### src/rtl/alu_pkt_ctrl_pkg.sv
// Shared types and constants for the UART packet sequencer in front of the
// 32-bit ALU: operation codes, wire opcodes, header geometry and FSM states.
package alu_pkt_ctrl_pkg;

   typedef enum logic [2:0] {
      OP_ADD,
      OP_SUB,
      OP_AND,
      OP_OR,
      OP_XOR,
      OP_MUL
   } op_t;

   localparam logic [7:0] OPC_ECHO = 8'hEC;
   localparam logic [7:0] OPC_ADD  = 8'h10;
   localparam logic [7:0] OPC_SUB  = 8'h11;
   localparam logic [7:0] OPC_AND  = 8'h12;
   localparam logic [7:0] OPC_OR   = 8'h13;
   localparam logic [7:0] OPC_XOR  = 8'h14;
   localparam logic [7:0] OPC_MUL  = 8'h15;

   localparam int HDR_BYTES  = 4;
   localparam int WORD_BYTES = 4;

   typedef enum logic [3:0] {
      S_OPC,
      S_RSV,
      S_LENL,
      S_LENH,
      S_DISP,
      S_ECHO,
      S_WORD0,
      S_WORDN,
      S_REQ,
      S_WAIT,
      S_TX,
      S_DRAIN
   } state_t;

   // Unknown opcodes map to OP_ADD so the ALU op port has a defined idle value.
   function automatic op_t opc2op(input logic [7:0] opc);
      case (opc)
         OPC_SUB: return OP_SUB;
         OPC_AND: return OP_AND;
         OPC_OR:  return OP_OR;
         OPC_XOR: return OP_XOR;
         OPC_MUL: return OP_MUL;
         default: return OP_ADD;
      endcase
   endfunction

   function automatic logic is_arith(input logic [7:0] opc);
      return (opc >= OPC_ADD) && (opc <= OPC_MUL);
   endfunction

endpackage

### src/rtl/alu_pkt_beat_shift.sv
// Big-endian byte-to-word shift register with a byte counter; word_done fires
// combinationally on the shift that completes a word.
module alu_pkt_beat_shift
   import alu_pkt_ctrl_pkg::*;
(
   input  logic        clk,
   input  logic        rst_n,
   input  logic        clr,
   input  logic        shift_en,
   input  logic [7:0]  din,
   input  logic        load_en,
   input  logic [31:0] load_word,
   output logic [31:0] word,
   output logic        word_done
);

   localparam int CNT_W = $clog2(WORD_BYTES);

   logic [CNT_W-1:0] cnt;

   assign word_done = shift_en && (cnt == CNT_W'(WORD_BYTES - 1));

   always_ff @(posedge clk or negedge rst_n) begin
      if (!rst_n) begin
         cnt  <= '0;
         word <= '0;
      end else begin
         if (clr)
            cnt <= '0;
         else if (shift_en)
            cnt <= cnt + CNT_W'(1);

         if (load_en)
            word <= load_word;
         else if (shift_en)
            word <= {word[23:0], din};
      end
   end

endmodule

### src/rtl/alu_pkt_ctrl.sv
// Packet sequencer between the UART byte streams and the 32-bit ALU: parses a
// 4-byte header, then echoes the payload or folds payload words through the ALU.
module alu_pkt_ctrl
   import alu_pkt_ctrl_pkg::*;
#(
   parameter int unsigned TIMEOUT_CYCLES = 2000000
) (
   input  logic        clk,
   input  logic        rst_n,
   input  logic [7:0]  s_axis_tdata,
   input  logic        s_axis_tvalid,
   output logic        s_axis_tready,
   output logic [7:0]  m_axis_tdata,
   output logic        m_axis_tvalid,
   input  logic        m_axis_tready,
   output op_t         alu_op_o,
   output logic [31:0] alu_a_o,
   output logic [31:0] alu_b_o,
   output logic        alu_valid_o,
   input  logic        alu_ready_i,
   input  logic [31:0] alu_res_i,
   input  logic        alu_res_valid_i,
   output logic        err_o
);

   state_t      state;
   state_t      state_nxt;
   logic        active;
   logic [7:0]  opc_r;
   logic [15:0] len_r;
   logic [15:0] cnt_r;
   logic [13:0] words_left;
   logic [31:0] tmo_cnt;
   logic        err_nxt;

   logic        s_hs;
   logic        m_hs;
   logic        timed;
   logic        tmo_hit;

   logic        sh_clr;
   logic        acc_shift;
   logic        acc_load;
   logic        acc_done;
   logic [7:0]  acc_din;
   logic [31:0] acc;
   logic        b_shift;
   logic        b_done;
   logic [31:0] opb;

   assign s_hs  = s_axis_tvalid & s_axis_tready;
   assign m_hs  = m_axis_tvalid & m_axis_tready;
   assign timed = state inside {S_RSV, S_LENL, S_LENH, S_ECHO, S_WORD0, S_WORDN, S_DRAIN};

   assign tmo_hit = (TIMEOUT_CYCLES != 0) && timed && !s_hs &&
                    (tmo_cnt == 32'(TIMEOUT_CYCLES - 1));

   assign alu_valid_o = (state == S_REQ);
   assign alu_a_o     = alu_valid_o ? acc : '0;
   assign alu_b_o     = alu_valid_o ? opb : '0;
   assign alu_op_o    = opc2op(opc_r);

   // During transmit the accumulator shifts out MSB first, back-filling zeros.
   assign acc_din = (state == S_TX) ? 8'h00 : s_axis_tdata;

   alu_pkt_beat_shift u_acc (
      .clk       (clk),
      .rst_n     (rst_n),
      .clr       (sh_clr),
      .shift_en  (acc_shift),
      .din       (acc_din),
      .load_en   (acc_load),
      .load_word (alu_res_i),
      .word      (acc),
      .word_done (acc_done)
   );

   alu_pkt_beat_shift u_opb (
      .clk       (clk),
      .rst_n     (rst_n),
      .clr       (sh_clr),
      .shift_en  (b_shift),
      .din       (s_axis_tdata),
      .load_en   (1'b0),
      .load_word (32'h0),
      .word      (opb),
      .word_done (b_done)
   );

   // Stream handshakes depend only on the state and the opposite stream.
   always_comb begin
      s_axis_tready = 1'b0;
      m_axis_tvalid = 1'b0;
      m_axis_tdata  = 8'h00;
      case (state)
         S_OPC:   s_axis_tready = active;
         S_RSV, S_LENL, S_LENH, S_WORD0, S_WORDN, S_DRAIN:
                  s_axis_tready = 1'b1;
         S_ECHO: begin
            s_axis_tready = m_axis_tready;
            m_axis_tvalid = s_axis_tvalid;
            m_axis_tdata  = s_axis_tdata;
         end
         S_TX: begin
            m_axis_tvalid = 1'b1;
            m_axis_tdata  = acc[31:24];
         end
         default: ;
      endcase
   end

   always_comb begin
      state_nxt = state;
      err_nxt   = 1'b0;
      sh_clr    = 1'b0;
      acc_shift = 1'b0;
      acc_load  = 1'b0;
      b_shift   = 1'b0;
      case (state)
         S_OPC:  if (s_hs) state_nxt = S_RSV;
         S_RSV:  if (s_hs) state_nxt = S_LENL;
         S_LENL: if (s_hs) state_nxt = S_LENH;
         S_LENH: if (s_hs) state_nxt = S_DISP;
         S_DISP: begin
            sh_clr = 1'b1;
            if (len_r < 16'(HDR_BYTES)) begin
               err_nxt   = 1'b1;
               state_nxt = S_OPC;
            end else if (opc_r == OPC_ECHO) begin
               state_nxt = (len_r == 16'(HDR_BYTES)) ? S_OPC : S_ECHO;
            end else if (is_arith(opc_r) && (len_r >= 16'd8) && (len_r[1:0] == 2'b00)) begin
               state_nxt = S_WORD0;
            end else begin
               // A bad packet with no payload has nothing to drain.
               err_nxt   = 1'b1;
               state_nxt = (len_r == 16'(HDR_BYTES)) ? S_OPC : S_DRAIN;
            end
         end
         S_ECHO, S_DRAIN: begin
            if (s_hs && (cnt_r == 16'd1))
               state_nxt = S_OPC;
         end
         S_WORD0: begin
            acc_shift = s_hs;
            if (acc_done)
               state_nxt = (words_left == '0) ? S_TX : S_WORDN;
         end
         S_WORDN: begin
            b_shift = s_hs;
            if (b_done)
               state_nxt = S_REQ;
         end
         S_REQ: if (alu_ready_i) state_nxt = S_WAIT;
         S_WAIT: begin
            if (alu_res_valid_i) begin
               acc_load  = 1'b1;
               state_nxt = (words_left == 14'd1) ? S_TX : S_WORDN;
            end
         end
         S_TX: begin
            acc_shift = m_hs;
            if (acc_done)
               state_nxt = S_OPC;
         end
         default: state_nxt = S_OPC;
      endcase

      // An inter-byte stall aborts the packet from any byte-consuming state.
      if (tmo_hit) begin
         state_nxt = S_OPC;
         err_nxt   = 1'b1;
      end
   end

   always_ff @(posedge clk or negedge rst_n) begin
      if (!rst_n) begin
         state      <= S_OPC;
         active     <= 1'b0;
         err_o      <= 1'b0;
         opc_r      <= '0;
         len_r      <= '0;
         cnt_r      <= '0;
         words_left <= '0;
         tmo_cnt    <= '0;
      end else begin
         state  <= state_nxt;
         active <= 1'b1;
         err_o  <= err_nxt;

         if (!timed || s_hs || tmo_hit)
            tmo_cnt <= '0;
         else
            tmo_cnt <= tmo_cnt + 32'd1;

         case (state)
            S_OPC:  if (s_hs) opc_r <= s_axis_tdata;
            S_LENL: if (s_hs) len_r[7:0] <= s_axis_tdata;
            S_LENH: if (s_hs) len_r[15:8] <= s_axis_tdata;
            S_DISP: begin
               cnt_r      <= len_r - 16'(HDR_BYTES);
               words_left <= 14'((len_r - 16'(HDR_BYTES)) >> 2) - 14'd1;
            end
            S_ECHO, S_DRAIN: if (s_hs) cnt_r <= cnt_r - 16'd1;
            S_WAIT: if (alu_res_valid_i) words_left <= words_left - 14'd1;
            default: ;
         endcase
      end
   end

endmodule

### config.mk
export PLATFORM = ihp-sg13g2
export DESIGN_NAME = alu_pkt_ctrl
export DESIGN_NICKNAME = d
export VERILOG_FILES = /design/src/rtl/alu_pkt_ctrl_pkg.sv /design/src/rtl/alu_pkt_beat_shift.sv /design/src/rtl/alu_pkt_ctrl.sv
export SDC_FILE = /design/constraint.sdc
export NUM_CORES = 1
export LEC_CHECK = 0
export BUFFER_PORTS_ARGS = -buffer_cell sg13g2_buf_2
export CORE_MARGIN = 20
export CORE_UTILIZATION = 40
export DETAILED_ROUTE_END_ITERATION = 10
export SYNTH_ARGS = -nofsm -noshare
export SYNTH_HDL_FRONTEND = slang
export SYNTH_HIERARCHICAL = 1
export SYNTH_SLANG_ARGS = --single-unit
### constraint.sdc
create_clock -name clk -period 4.25 [get_ports clk]
set_clock_uncertainty 0.15 [all_clocks]
set_input_delay 0.425 -clock clk [delete_from_list [all_inputs] [get_ports clk]]
set_output_delay 0.425 -clock clk [all_outputs]
set_load 0.02 [all_outputs]
### ihp-sg13g2_excerpts/config.mk
# From ihp-sg13g2/config.mk (excerpt)
# A value set with ?= is a default, which the design's own settings replace.
export DONT_USE_CELLS += \
sg13g2_lgcp_1 \
sg13g2_sighold \
sg13g2_slgcp_1 \
sg13g2_dfrbp_2
export CORE_MARGIN ?= 17.5
export PLACE_DENSITY ?= 0.65
export MIN_ROUTING_LAYER    ?= Metal2
export MAX_ROUTING_LAYER    ?= Metal5
### ihp-sg13g2_excerpts/tech.lef
# From ihp-sg13g2/lef/sg13g2_tech.lef (excerpt)
LAYER Metal1
  TYPE ROUTING ;
  DIRECTION HORIZONTAL ;
  PITCH 0.42 ;
  WIDTH 0.16 ;
END Metal1
LAYER Metal2
  TYPE ROUTING ;
  DIRECTION VERTICAL ;
  PITCH 0.48 ;
  WIDTH 0.20 ;
END Metal2
LAYER Metal3
  TYPE ROUTING ;
  DIRECTION HORIZONTAL ;
  PITCH 0.42 ;
  WIDTH 0.20 ;
END Metal3
LAYER Metal4
  TYPE ROUTING ;
  DIRECTION VERTICAL ;
  PITCH 0.48 ;
  WIDTH 0.20 ;
END Metal4
LAYER Metal5
  TYPE ROUTING ;
  DIRECTION HORIZONTAL ;
  PITCH 0.42 ;
  WIDTH 0.20 ;
END Metal5
# From ihp-sg13g2/lef/sg13g2_stdcell.lef (excerpt)
SITE CoreSite
  CLASS CORE ;
  SIZE 0.48 BY 3.78 ;
END CoreSite
### ihp-sg13g2_excerpts/setRC.tcl
# From ihp-sg13g2/setRC.tcl (excerpt)
# Resistance in kohm and capacitance in pF, per um of wire. Final timing uses extracted values instead.
set_layer_rc -layer Metal2 -resistance 2.53519E-03 -capacitance 1.69121E-04
set_layer_rc -layer Metal3 -resistance 1.54329E-03 -capacitance 1.82832E-04
set_layer_rc -layer Metal4 -resistance 6.31424E-04 -capacitance 1.66454E-04
set_layer_rc -layer Metal5 -resistance 6.84051E-04 -capacitance 8.57431E-05
set_wire_rc -signal -resistance 2.07259E-03 -capacitance 1.73072E-04
set_wire_rc -clock -resistance 2.48603E-03 -capacitance 1.44812E-04
### ihp-sg13g2_excerpts/cells.lib
/* Excerpt of the cell library that the flow read, with its values unchanged. It holds, for a
   selection of cell families, the type with the most instances after synthesis of the first run.
   Some cells of the worst setup path after layout of the first run are included. Delay tables are
   given for some arcs of that path, cut to the rows and columns near its slews and loads. Further
   tables are examples, with their first few index points only. Everything else is left out. */
/* ihp-sg13g2/lib/sg13g2_stdcell_typ_1p20V_25C.lib */
library (sg13g2_stdcell_typ_1p20V_25C) {
  delay_model : table_lookup;
  capacitive_load_unit (1,pf);
  leakage_power_unit : "1pW";
  time_unit : "1ns";
  voltage_unit : "1V";
  nom_temperature : 25;
  nom_voltage : 1.2;
  operating_conditions (sg13g2_stdcell_typ_1p20V_25C) {
    process : 1;
    temperature : 25;
    voltage : 1.2;
  }
  lu_table_template (TIMING_DELAY_7x7ds1) {
    variable_1 : input_net_transition;
    variable_2 : total_output_net_capacitance;
  }
  power_lut_template (passive_POWER_7x1ds1) {
    variable_1 : input_transition_time;
  }
  cell (sg13g2_and2_1) {
    area : 9.072;
    pin (X) {
      direction : "output";
      function : "(A*B)";
      timing () {
        related_pin : "B";
        timing_sense : positive_unate;
        timing_type : combinational;
        cell_rise (TIMING_DELAY_7x7ds1) {
          index_1 ("0.0966, 0.174");
          index_2 ("0.001, 0.0234, 0.039, 0.0648, 0.108");
          values ( \
            "0.101782, 0.171414, 0.21506, 0.286705, 0.406499", \
            "0.12286, 0.19369, 0.237393, 0.309169, 0.428788" \
          );
        }
      }
    }
    pin (A) {
      direction : "input";
      capacitance : 0.00254256;
    }
    pin (B) {
      direction : "input";
      capacitance : 0.00253612;
    }
  }
  cell (sg13g2_buf_1) {
    area : 7.2576;
    pin (X) {
      direction : "output";
      function : "A";
      timing () {
        related_pin : "A";
        timing_sense : positive_unate;
        timing_type : combinational;
        cell_fall (TIMING_DELAY_7x7ds1) {
          index_1 ("0.0186, 0.0966, 0.174");
          index_2 ("0.001, 0.0234, 0.039");
          values ( \
            "0.0526983, 0.107891, 0.142774", \
            "0.0854813, 0.142136, 0.177085", \
            "0.105421, 0.163464, 0.198522" \
          );
        }
      }
    }
    pin (A) {
      direction : "input";
      capacitance : 0.00226339;
    }
  }
  cell (sg13g2_buf_2) {
    area : 9.072;
    pin (X) {
      direction : "output";
      function : "A";
      timing () {
        related_pin : "A";
        timing_sense : positive_unate;
        timing_type : combinational;
        cell_rise (TIMING_DELAY_7x7ds1) {
          index_1 ("0.0186, 0.0966");
          index_2 ("0.001, 0.0468, 0.078");
          values ( \
            "0.0560683, 0.126202, 0.169967", \
            "0.0935084, 0.164723, 0.20844" \
          );
        }
      }
    }
    pin (A) {
      direction : "input";
      capacitance : 0.00261926;
    }
  }
  cell (sg13g2_dfrbpq_1) {
    area : 48.9888;
    cell_leakage_power : 510.516;
    pin (Q) {
      direction : "output";
      function : "IQ";
      timing () {
        related_pin : "CLK";
        timing_sense : non_unate;
        timing_type : rising_edge;
        cell_fall (TIMING_DELAY_7x7ds1) {
          index_1 ("0.0186, 0.0966");
          index_2 ("0.0234, 0.039, 0.0648");
          values ( \
            "0.209118, 0.243731, 0.300859", \
            "0.246853, 0.281603, 0.338701" \
          );
        }
      }
    }
    pin (CLK) {
      direction : "input";
      capacitance : 0.00276968;
      internal_power () {
        rise_power (passive_POWER_7x1ds1) {
          index_1 ("0.0186, 0.0966");
          values ( \
            "0.0110468, 0.0106605" \
          );
        }
      }
    }
    pin (D) {
      direction : "input";
      capacitance : 0.00141962;
    }
    pin (RESET_B) {
      direction : "input";
      capacitance : 0.00508666;
    }
    ff (IQ,IQN) {
      clear : "RESET_B'";
      clocked_on : "CLK";
      next_state : "D";
    }
  }
  cell (sg13g2_nand2_1) {
    area : 7.2576;
    cell_leakage_power : 81.2456;
    pin (Y) {
      direction : "output";
      function : "!(A*B)";
    }
    pin (A) {
      direction : "input";
      capacitance : 0.00288593;
    }
    pin (B) {
      direction : "input";
      capacitance : 0.00297812;
    }
  }
  cell (sg13g2_nor2_1) {
    area : 7.2576;
    pin (Y) {
      direction : "output";
      function : "!(A+B)";
      timing () {
        related_pin : "B";
        timing_sense : negative_unate;
        timing_type : combinational;
        cell_rise (TIMING_DELAY_7x7ds1) {
          index_1 ("0.0966, 0.174, 0.3294");
          index_2 ("0.001, 0.0234");
          values ( \
            "0.0583183, 0.203188", \
            "0.0706742, 0.236449", \
            "0.0875366, 0.294866" \
          );
        }
      }
    }
    pin (A) {
      direction : "input";
      capacitance : 0.00304068;
    }
    pin (B) {
      direction : "input";
      capacitance : 0.00291906;
    }
  }
  cell (sg13g2_o21ai_1) {
    area : 9.072;
    cell_leakage_power : 126.64;
    pin (Y) {
      direction : "output";
      function : "!((A1+A2)*B1)";
    }
    pin (A1) {
      direction : "input";
      capacitance : 0.00337155;
    }
    pin (A2) {
      direction : "input";
      capacitance : 0.0033406;
    }
    pin (B1) {
      direction : "input";
      capacitance : 0.00320963;
    }
  }
}
* Cells and area after synthesis of the first run, for the excerpt's cell types
Cells by type:
- dfrbpq_1 | number 160, total area 7838.2 µm²
- o21ai_1 | number 120, total area 1088.6 µm²
- nand2_1 | number 108, total area 783.8 µm²
- and2_1 | number 85, total area 771.1 µm²
- nor2_1 | number 80, total area 580.6 µm²
- buf_1 | number 33, total area 239.5 µm²
- buf_2 | number 25, total area 226.8 µm²
- types not in the excerpt (29) | number 473, total area 5268.0 µm²
- all cells | number 1084, total area 16796.7 µm²

* Cell delays on the worst setup path of the routed design of the first run
Extracted parasitics: loads include the wires, and delays are computed at the effective capacitance, not at the whole load.
Start of the path: kind register to output, clock arrival at the launching flip-flop 0.3685 ns
Arcs:
- dfrbpq_1 | pins CLK->Q, edge in and out rise->fall, wire delay to the input 0.0000 ns, input slew 0.0279 ns, load capacitance 0.0311 pF, cell delay 0.2306 ns, arrival at the output 0.5991 ns
- buf_1 | pins A->X, edge in and out fall->fall, wire delay to the input 0.0003 ns, input slew 0.1008 ns, load capacitance 0.0355 pF, cell delay 0.1699 ns, arrival at the output 0.7693 ns
- nor2_1 | pins B->Y, edge in and out fall->rise, wire delay to the input 0.0007 ns, input slew 0.1156 ns, load capacitance 0.0166 pF, cell delay 0.1660 ns, arrival at the output 0.9360 ns
- and2_1 | pins B->X, edge in and out rise->rise, wire delay to the input 0.0001 ns, input slew 0.1614 ns, load capacitance 0.0446 pF, cell delay 0.2478 ns, arrival at the output 1.1839 ns
- buf_1 | pins A->X, edge in and out rise->rise, wire delay to the input 0.0008 ns, input slew 0.1875 ns, load capacitance 0.0331 pF, cell delay 0.2001 ns, arrival at the output 1.3848 ns
- buf_1 | pins A->X, edge in and out rise->rise, wire delay to the input 0.0008 ns, input slew 0.1410 ns, load capacitance 0.0268 pF, cell delay 0.1710 ns, arrival at the output 1.5566 ns
- buf_1 | pins A->X, edge in and out rise->rise, wire delay to the input 0.0003 ns, input slew 0.1158 ns, load capacitance 0.0268 pF, cell delay 0.1639 ns, arrival at the output 1.7208 ns
- and2_1 | pins B->X, edge in and out rise->rise, wire delay to the input 0.0002 ns, input slew 0.1156 ns, load capacitance 0.0046 pF, cell delay 0.1183 ns, arrival at the output 1.8393 ns
- buf_2 | pins A->X, edge in and out rise->rise, wire delay to the input 0.0001 ns, input slew 0.0339 ns, load capacitance 0.0246 pF, cell delay 0.0994 ns, arrival at the output 1.9388 ns
End of the path: arrival time 1.9392 ns, required time 3.6750 ns, slack 1.7358 ns

==> results of run 1 <==
[final cells by class]
| class | count | share of cell area |
|---|---|---|
| Sequential cell | 160 | 0.404 |
| Inverter | 42 | 0.0119 |
| Clock buffer | 49 | 0.0775 |
| Tie cell | 34 | 0.0127 |
| Timing Repair Buffer | 218 | 0.0931 |
| Multi-Input combinational cell | 803 | 0.401 |
[worst reg2reg max path, stage by stage, from the launching register on]
cell,delay [ps]
dfrbpq_1,250
inv_1,150
a22oi_1,140
o21ai_1,150
nor3_1,440
and3_1,220
nor2b_1,40
o21ai_1,90
a22oi_1,80
a221oi_1,300
mux2_1,250
nor2_1,50
[metal layers]
layer / vias up / part of all wire
Metal1: 4209 / -
Metal2: 3784 / 0.51
Metal3: 203 / 0.46
Metal4: 8 / 0.034
Metal5: - / 0.0011
[metrics by stage]
step | power (W) | util | area, um^2 | hold slack [ps] | instances
CTS | 0.00605 | 0.474 | 19400 | 45.8 | 1306
global route | 0.00634 | 0.474 | 19400 | 47.1 | 1306
floorplan | 0.00400 | - | 17000 | 112 | 1116
detailed placement | 0.00443 | 0.437 | 17900 | 133 | 1257
global placement | 0.00440 | 0.437 | 17900 | 124 | 1257
finish | 0.00605 | 0.474 | 19400 | 71.0 | 1306
[sequential cells by signal, summed over array words and instances, names as in the netlist]
| register | cells |
|---|---|
| words_left | 14 |
| u_opb/word | 32 |
| u_acc/cnt | 2 |
| u_opb/cnt | 2 |
| tmo_cnt | 32 |
| len_r | 16 |
| state | 4 |
| cnt_r | 16 |
| active | 1 |
| err_o | 1 |
| opc_r | 8 |
| u_acc/word | 32 |
[path summary, 6_finish.rpt]
| kind | start | endpoint | slack [ps] | cells past startpoint |
|---|---|---|---|---|
| max | state[0] | alu_a_o[25] | 1740 | 8 |
| min | alu_res_i[9] | u_acc/word[9] | 70 | 3 |
| max in group asynchronous | rst_n | cnt_r[6] | 2930 | 5 |
| min in group asynchronous | rst_n | u_opb/word[7] | 300 | 2 |
| min reg2reg | cnt_r[6] | cnt_r[6] | 130 | 2 |
| max reg2reg | state[0] | state[1] | 1820 | 11 |
[kinds of logic after synthesis]
| family | Yosys count | synth area share |
|---|---|---|
| flops | 160 | 0.467 |
| compound gates | 249 | 0.142 |
| other cells | 2 | 0.000864 |
| xor+xnor | 46 | 0.0398 |
| mux | 27 | 0.0292 |
| simple gates | 481 | 0.252 |
| buf+inv | 119 | 0.0696 |
[placed cells by master (no fill, tap or decap), drive strengths merged, types with 30 or more instances in the layout]
master and instances:
o21ai 120, buf 267, nand3 30, a21oi 84, and2 85, nor2 81, nor2b 77, tielo 33
nand2 108, dfrbpq 160, inv 42
[report_power, final]
group          internal, W  switching, W
Clock              0.00111      0.000502
Sequential         0.00264      0.000278
Combinational     0.000636      0.000877
Total              0.00439       0.00166
==> results.json, run 1 <==
{
  "status": "finished, violations left",
  "violations": "fanout limit",
  "syn-cell-area_um2": 16800,
  "crit_chain": "buf_1 > nor2_1 > and2_1 > buf_1 > buf_1 > buf_1 > and2_1 > buf_2",
  "dp_slack_ps": 1710,
  "h-tree-depth": 5,
  "ys_ff_latch": 160,
  "dieArea_um2": 60000,
  "io_buffers": 124,
  "nFillCells": 2464,
  "seq_area_frac_synth": 0.467,
  "cpMostUsedCell": "buf_1",
  "cp.required_ps": 3670,
  "p_per_area_nw_per_um2": 312,
  "synth_top_area_frac": 0.467,
  "worst_slack_ps": 1740,
  "die_w_um": 245,
  "rsz0062_at_grt": "no",
  "post_cts.repair.setup_buffers": 0,
  "yosysWarnings": 5,
  "metal3_usage": 0.125,
  "drv_fanout": 1,
  "start_util": 0.410,
  "grt_use_metal4": 0.00360,
  "max_stage_delay_ps": 250,
  "finalSetupViolations": 0,
  "num_rows": 53,
  "synth_common_cells": "dfrbpq_1, o21ai_1, nand2_1",
  "taps": 0,
  "grt_util_metal2": 0.186,
  "synth_area_leaders": "dfrbpq_1, o21ai_1, nand2_1, and2_1, a21oi_1",
  "fmax_ghz": 0.398,
  "multi_input_area_um2": 7780,
  "worstSetupPathType": "reg -> out",
  "tightestPinTransition_ps": 522,
  "drv_slew": 0,
  "diodes": 0,
  "drv_cap": 0,
  "grt_max_degree": 65,
  "netlist_instances": 1084,
  "yosys.area.top_type": "dfrbpq_1",
  "power_leakage_nw": 1450,
  "num_io_pins": 125,
  "die_h_um": 245,
  "hp-class": "in -> reg",
  "path_buf_inv": 5,
  "start_kind": "flip-flop",
  "routed_via_density": 6.28,
  "hpwl_mm": 27.0,
  "drive_gt1_frac": 0.139,
  "ctsLongestPathBuffers": 3,
  "routed_wl_mm": 35.0,
  "ir_drop_mv": 7.76,
  "clk_latency_ps": 370,
  "avgSynthCellArea_um2": 15.5,
  "critPathTopFamily": "buffers and inverters",
  "routabilityCongestion": 0.552,
  "postCtsResizedCells": 0,
  "num-nets-final": 1354,
  "cp.arrival_ps": 1940,
  "track_usage": 0.0769,
  "ctsHoldBuffers": 0,
  "wl_metal3_mm": 16.0,
  "cts-root-buf": "buf_8",
  "ff_latch_area_um2": 7840,
  "dr.pass1.iters": 5,
  "vias": 8204,
  "clk_pin_slew_ps": 30,
  "grt_pass1_vias": 8140,
  "critPathMaxFanout": 8,
  "metal2_length_mm": 17.7,
  "ant_nets": 0,
  "synth-main-ff-cell": "dfrbpq_1",
  "setup_tns_ps": 0,
  "cts.sinks": 160,
  "top_usage_layer": "Metal2",
  "core_um2": 41000,
  "numCtsBuffers": 49,
  "yosysMostFrequentCell": "dfrbpq_1",
  "drcViolationCount": 0,
  "area_growth_pct": 15.5,
  "wl_per_cell_um": 26.8,
  "antenna_found_initial": 0,
  "cp-end-kind": "output pin",
  "dr_wl_metal4_mm": 1.19,
  "crit_slowest_cell": "and2_1",
  "grt_pass1_wl_mm": 54.5,
  "synth_cell_type_count": 36,
  "fin_crit_ps": 2510,
  "slew_headroom": 0.792,
  "grt-ovfl-total": 0,
  "hold_viol": 0,
  "dr.first_iter.drc_count": 430,
  "min_period_over_period": 0.592,
  "tritoncts": "built"
}
No activity file was read; power rests on OpenSTA's default activity.
==> inputs of run 2 (changes only) <==
--- a/config.mk
+++ b/config.mk
@@ -5,6 +5,7 @@
 export SDC_FILE = /design/constraint.sdc
 export NUM_CORES = 1
 export LEC_CHECK = 0
+export ABC_AREA = 1
 export BUFFER_PORTS_ARGS = -buffer_cell sg13g2_buf_2
 export CORE_MARGIN = 20
 export CORE_UTILIZATION = 40
==> constraint.sdc (replaced) <==
create_clock -name clk -period 2.3 [get_ports clk]
set_clock_uncertainty 0.15 [all_clocks]
set_input_delay 0.23 -clock clk [delete_from_list [all_inputs] [get_ports clk]]
set_output_delay 0.23 -clock clk [all_outputs]
set_load 0.02 [all_outputs]
==> run 2 against run 1 <==
The flow still finishes with violations (fanout limit); die area fell by 2.9%; non-clock buffer count grew 58; combinational power grew 46%; clock power up 86%; global-route usage up 0.29 points; total power grew 74%; clock-buffer cell count did not move; synthesized area down 3.4%; first-iteration DRC count up 6.5%; critical path depth rose by 6; highest routed layer unchanged.
==> results.json, run 2 <==
{
  "status": "finished, violations left",
  "violations": "fanout limit",
  "yosys.area.top_type": "dfrbpq_1",
  "avgSynthCellArea_um2": 13.8,
  "num-nets-final": 1524,
  "drcViolationCount": 0,
  "tritoncts": "built",
  "cp-end-kind": "flip-flop",
  "final_common_cell": "nand2_1",
  "path_buf_inv": 2,
  "max_stage_delay_ps": 240,
  "core_um2": 39500,
  "wl_per_cell_um": 23.7,
  "synthSimpleGateAreaFrac": 0.338,
  "fin_crit_ps": 2090,
  "yosysWarnings": 5,
  "synth_top_area_frac": 0.483,
  "synthMuxAreaShare": 0,
  "dieArea_um2": 58300,
  "min_period_over_period": 0.908,
  "crit_slowest_cell": "dfrbpq_1",
  "drive_gt1_frac": 0.136,
  "worst-r2r-setup-slack_ps": 210,
  "ctsLongestPathBuffers": 3,
  "top_regs": "tmo_cnt x32, u_acc/word x32, u_opb/word x32",
  "rsz0062_at_grt": "no",
  "numCtsBuffers": 49,
  "routabilityCongestion": 0.576,
  "cp.required_ps": 2400,
  "finalSetupViolations": 0,
  "grt-ovfl-total": 0,
  "slew_headroom": 0.850,
  "start_kind": "flip-flop",
  "routed_wl_mm": 35.0,
  "grt_pass1_wl_mm": 55.4,
  "seq_area_frac_synth": 0.483,
  "setup_tns_ps": 0,
  "num_rows": 52,
  "area_growth_pct": 23.5,
  "hold_viol": 0,
  "crit_chain": "inv_8 > nor3_2 > nand4_1 > nor3_2 > nand4_1 > nor3_2 > nand3_1 > nor3_2 > nand3_1 > buf_4 > nor3_2 > nand2_2 > nand2b_2 > nor2b_2",
  "fmax_ghz": 0.479,
  "track_usage": 0.0798,
  "tightestPinTransition_ps": 376,
  "cp.arrival_ps": 2190,
  "wl_metal3_mm": 15.6,
  "metal3_usage": 0.130,
  "synth_compound_area_frac": 0.0840,
  "ir_drop_mv": 11.9,
  "critPathMaxFanout": 4,
  "clk_latency_ps": 370,
  "cpMostUsedCell": "nor3_2",
  "diodes": 0,
  "synth_area_leaders": "dfrbpq_1, nand2_1, nand3_1, nor2_1, o21ai_1",
  "synth-main-ff-cell": "dfrbpq_1",
  "drv_slew": 0,
  "cts.sinks": 160,
  "ys_ff_latch": 160,
  "clk_pin_slew_ps": 30,
  "taps": 0,
  "synth_common_cells": "nand2_1, dfrbpq_1, nand3_1",
  "dr_wl_metal4_um": 740,
  "holdWs_ps": 114,
  "hp-class": "in -> reg",
  "drv_fanout": 1,
  "critPathTopFamily": "simple AND/OR/NAND/NOR gates",
  "start_util": 0.410,
  "dr.first_iter.drc_count": 458,
  "drv_cap": 0,
  "dr.pass1.iters": 5,
  "netlist_instances": 1173,
  "worstSetupPathType": "reg -> reg",
  "ant_nets": 0,
  "die_w_um": 241,
  "vias": 8449,
  "grt_use_metal4": 0,
  "top_usage_layer": "Metal2",
  "synth-xor-area-share": 0.0125,
  "layout_common_cells": "nand2_1, dfrbpq_1, nand3_1",
  "grt_pass1_vias": 8618,
  "h-tree-depth": 5,
  "power_leakage_nw": 1330,
  "grt_max_degree": 35,
  "cts-root-buf": "buf_8",
  "num_io_pins": 125,
  "antenna_found_initial": 0,
  "syn-cell-area_um2": 16200,
  "routed_via_density": 5.72,
  "io_buffers": 124,
  "synth_cell_type_count": 32,
  "die_h_um": 241,
  "yosysMostFrequentCell": "nand2_1",
  "synth_comb_area_leader": "simple AND/OR/NAND/NOR gates",
  "hpwl_mm": 26.9,
  "p_per_area_nw_per_um2": 525,
  "grt_util_metal2": 0.196,
  "metal2_length_mm": 18.6
}
-- run 2: cell count changes in the layout (fill, tap and decap cells not counted), sizes merged, moves of 25 or more --
cell | previous run | this run
a21oi | 84 | 30
nand2 | 108 | 237
o21ai | 120 | 95
and2 | 85 | 1
nand3 | 30 | 150
inv | 42 | 134
dlygate4sd3 | 0 | 41
nor2 | 81 | 123
mux2 | 27 | 0
-- run 2: kinds of logic after synthesis --
| family | after synthesis |
|---|---|
| AND/OR/NAND/NOR | 665 |
| buffers and inverters | 188 |
| flip-flops | 160 |
| AO/OA/AOI/OAI | 144 |
| XOR/XNOR | 14 |
| other | 2 |
-- run 2: per-layer routing --
metal   vias to the layer above  part of all wire
Metal1                     4505                 -
Metal2                     3816              0.53
Metal3                      126              0.45
Metal4                        2             0.021
Metal5                        -           0.00049
-- run 2: power by group --
group          total (W)  internal [W]  switching (W)
clock            0.00301       0.00206       0.000944
combinational    0.00221      0.000901        0.00131
sequential       0.00530       0.00486       0.000437
-- run 2: layout make-up --
class / instances / area (um^2)
clock buffers: 49 / 1500
fillers: 2311 / 19500
inverters: 134 / 748
multi-input cells: 823 / 7070
flip-flops and latches: 160 / 7840
tie cells: 34 / 247
repair buffers: 276 / 2630
-- run 2: worst min-delay path, cell delays in order --
cell     delay, ps
buf_2           50
inv_1           40
nor2_1          80
nor2_1         100
nand2_1         50
o21ai_1         40
-- run 2: per-stage QoR --
step | util | area (um^2) | power (W) | instances | setup WS (ps)
floorplan | - | 16500 | 0.00675 | 1205 | 172
global placement | 0.451 | 17800 | 0.00743 | 1385 | 232
detailed placement | 0.451 | 17800 | 0.00747 | 1385 | 182
CTS | 0.506 | 20000 | 0.0105 | 1475 | 119
global route | 0.507 | 20000 | 0.0110 | 1476 | 14.1
finish | 0.507 | 20000 | 0.0105 | 1476 | 211
-- run 2: path summary, 6_finish.rpt --
check / from / end / cells after the start
setup / recovery: tmo_cnt[2] / tmo_cnt[31] / 14
hold / removal: alu_res_valid_i / words_left[0] / 6
setup reg to reg: tmo_cnt[2] / tmo_cnt[31] / 14
hold reg to reg: tmo_cnt[0] / tmo_cnt[0] / 1
max in group asynchronous: rst_n / u_acc/word[3] / 5
min in group asynchronous: rst_n / words_left[9] / 2
-- run 2: what timing repair did --
action,4_1_cts,5_1_grt
setup buffers,0,1
hold buffers,41,0
resized for setup,0,6
setup endpoints to repair,0,36
endpoints found under the hold margin,47,0
==> inputs of run 3 (changes only) <==
--- a/config.mk
+++ b/config.mk
@@ -7,6 +7,7 @@
 export LEC_CHECK = 0
 export ABC_AREA = 1
 export BUFFER_PORTS_ARGS = -buffer_cell sg13g2_buf_2
+export CORE_ASPECT_RATIO = 1.5
 export CORE_MARGIN = 20
 export CORE_UTILIZATION = 40
 export DETAILED_ROUTE_END_ITERATION = 10
==> run 3 against run 2 <==
The run still ends with fanout limit unresolved; wire length increased by 1.4%; sequential share of layout area down 0.097 points; sequential power about the same; total power increased by 0.26%; clock power about the same; global-route usage grew 0.072 points; fmax shrank 4.2%; first-iteration DRC count fell by 13%; final area increased by 0.27%; critical path depth rose by 1; cell count grew 0.47%; sequential cell count is the same; critical path type unchanged.
==> results.json, run 3 (same netlist as run 2, synthesis figures left out) <==
{
  "slew_headroom": 0.877,
  "grt-ovfl-total": 0,
  "p_per_area_nw_per_um2": 525,
  "top_regs": "tmo_cnt x32, u_acc/word x32, u_opb/word x32",
  "wl_per_cell_um": 23.9,
  "dr.pass1.iters": 4,
  "routabilityCongestion": 0.548,
  "critPathMaxFanout": 4,
  "core_um2": 39700,
  "crit_start": "tmo_cnt[0]",
  "ir_drop_mv": 6.75,
  "tightestPinTransition_ps": 308,
  "rr_endpoint": "tmo_cnt[31]",
  "fmax_ghz": 0.459,
  "crit_chain": "nand2_2 > nor3_2 > nand4_1 > nor3_2 > nand4_1 > buf_2 > nor3_2 > nand3_1 > nor3_2 > nand3_1 > buf_1 > nor3_2 > nand2_2 > nand2b_2 > nor2b_2",
  "intPower_w": 0.00783,
  "io_buffers": 124,
  "drcViolationCount": 0,
  "clk_pin_slew_ps": 20,
  "num-nets-final": 1531,
  "ctsLongestPathBuffers": 3,
  "power_switching_w": 0.00271,
  "crit_path_end": "tmo_cnt[31]",
  "routed_via_density": 5.77,
  "comb_power_share": 0.214,
  "dr.first_iter.drc_count": 398,
  "hp-class": "reg -> reg",
  "final_core_util": 0.506,
  "hpwl_mm": 27.4,
  "clk_latency_ps": 370,
  "rsz0062_at_grt": "yes",
  "setup_tns_ps": 0,
  "worst-r2r-setup-slack_ps": 120,
  "drive_gt1_frac": 0.140,
  "grt_pass1_wl_mm": 55.4,
  "finalSetupViolations": 0,
  "final_common_cell": "nand2_1",
  "path_buf_inv": 2,
  "cp.required_ps": 2400,
  "layout_common_cells": "nand2_1, dfrbpq_1, nand3_1",
  "die_w_um": 204,
  "pwr-share-seq": 0.503,
  "track_usage": 0.0805,
  "reg2reg_from": "tmo_cnt[0]",
  "cp.depth": 15,
  "nFillCells": 2324,
  "cts.sinks": 160,
  "start_util": 0.408,
  "cp.arrival_ps": 2280,
  "p_sw_frac": 0.257,
  "crit_slowest_cell": "dfrbpq_2",
  "drv_fanout": 1,
  "vias": 8558,
  "cpMostUsedCell": "nor3_2",
  "area_growth_pct": 23.9,
  "diodes": 0,
  "final_area_um2": 20100,
  "numCtsBuffers": 49,
  "drv_cap": 0,
  "ant_nets": 0,
  "h-tree-depth": 5,
  "hold_viol": 0,
  "worst_slack_ps": 120,
  "die_h_um": 287,
  "r2r_cells": 15,
  "grt_pass1_vias": 8468,
  "antenna_found_initial": 0,
  "tritoncts": "built",
  "start_kind": "flip-flop",
  "min_period_over_period": 0.948,
  "routed_wl_mm": 35.5,
  "dieArea_um2": 58600,
  "max_stage_delay_ps": 190,
  "power_leakage_nw": 1340,
  "taps": 0,
  "grt_max_degree": 35,
  "placed_area_um2": 17800,
  "cts-root-buf": "buf_8",
  "drv_slew": 0,
  "num_rows": 64,
  "violations": "fanout limit",
  "cp-end-kind": "flip-flop",
  "num_io_pins": 125,
  "dp_slack_ps": 117,
  "status": "finished, violations left",
  "fin_crit_ps": 2180,
  "worstSetupPathType": "reg -> reg",
  "critPathTopFamily": "simple AND/OR/NAND/NOR gates",
  "p_clk_frac": 0.284,
  "p_total_w": 0.0105
}
[run 3: worst reg2reg max path, stage by stage, from the launching register on]
cell	delay, ps
dfrbpq_2	190
nand2_2	70
nor3_2	130
nand4_1	190
nor3_2	130
nand4_1	130
buf_2	120
nor3_2	80
nand3_1	120
nor3_2	160
nand3_1	150
buf_1	110
nor3_2	130
nand2_2	90
nand2b_2	40
nor2b_2	90
[run 3: through the flow]
stage / hold WS [ps] / std cells
6_report: 112 / 1483
5_1_grt: 132 / 1483
4_1_cts: 120 / 1473
3_5_place_dp: 127 / 1383
3_3_place_gp: 119 / 1383
2_1_floorplan: 109 / 1205
[run 3: power groups by stage]
| stage | logic, W | clock network (W) | registers, W |
|---|---|---|---|
| final | 0.00225 | 0.00299 | 0.00530 |
| after global routing | 0.00252 | 0.00314 | 0.00539 |
| after CTS | 0.00223 | 0.00303 | 0.00530 |
| after detailed placement | 0.00218 | 0 | 0.00532 |
| after global placement | 0.00214 | 0 | 0.00532 |
| after floorplan | 0.00159 | 0 | 0.00516 |
[run 3: routing by layer]
layer / vias up / wire length [um] / track usage
Metal4: 2 / 1190 / 0.00189
Metal3: 185 / 13700 / 0.111
Metal1: 4527 / - / -
Metal5: - / 4 / 0
Metal2: 3844 / 20500 / 0.223
[run 3: how the worst min path moves through the flow]
stage                  startpoint            to  slack (ps)  cells past startpoint
global route           tmo_cnt[0]    tmo_cnt[0]         130                      1
floorplan              tmo_cnt[0]    tmo_cnt[0]         110                      1
detailed placement     tmo_cnt[0]    tmo_cnt[0]         130                      1
finish                 tmo_cnt[0]    tmo_cnt[0]         110                      1
CTS                 m_axis_tready  u_acc/cnt[1]         120                      6
global placement       tmo_cnt[0]    tmo_cnt[0]         120                      1
[run 3: final cells by class]
type / instances / area [um^2] / area share
clock buffer: 49 / 1500 / 0.0749
inverter: 134 / 748 / 0.0372
multi-input combinational: 823 / 7080 / 0.352
sequential: 160 / 7840 / 0.390
tie: 34 / 247 / 0.0123
timing repair buffer: 283 / 2680 / 0.133
[run 3: timing repair]
item | CTS | global route
hold endpoints to repair | 42 | 0
setup endpoints to repair | 0 | 51
hold buffers | 41 | 0
setup buffers | 0 | 10
resized for setup | 0 | 9
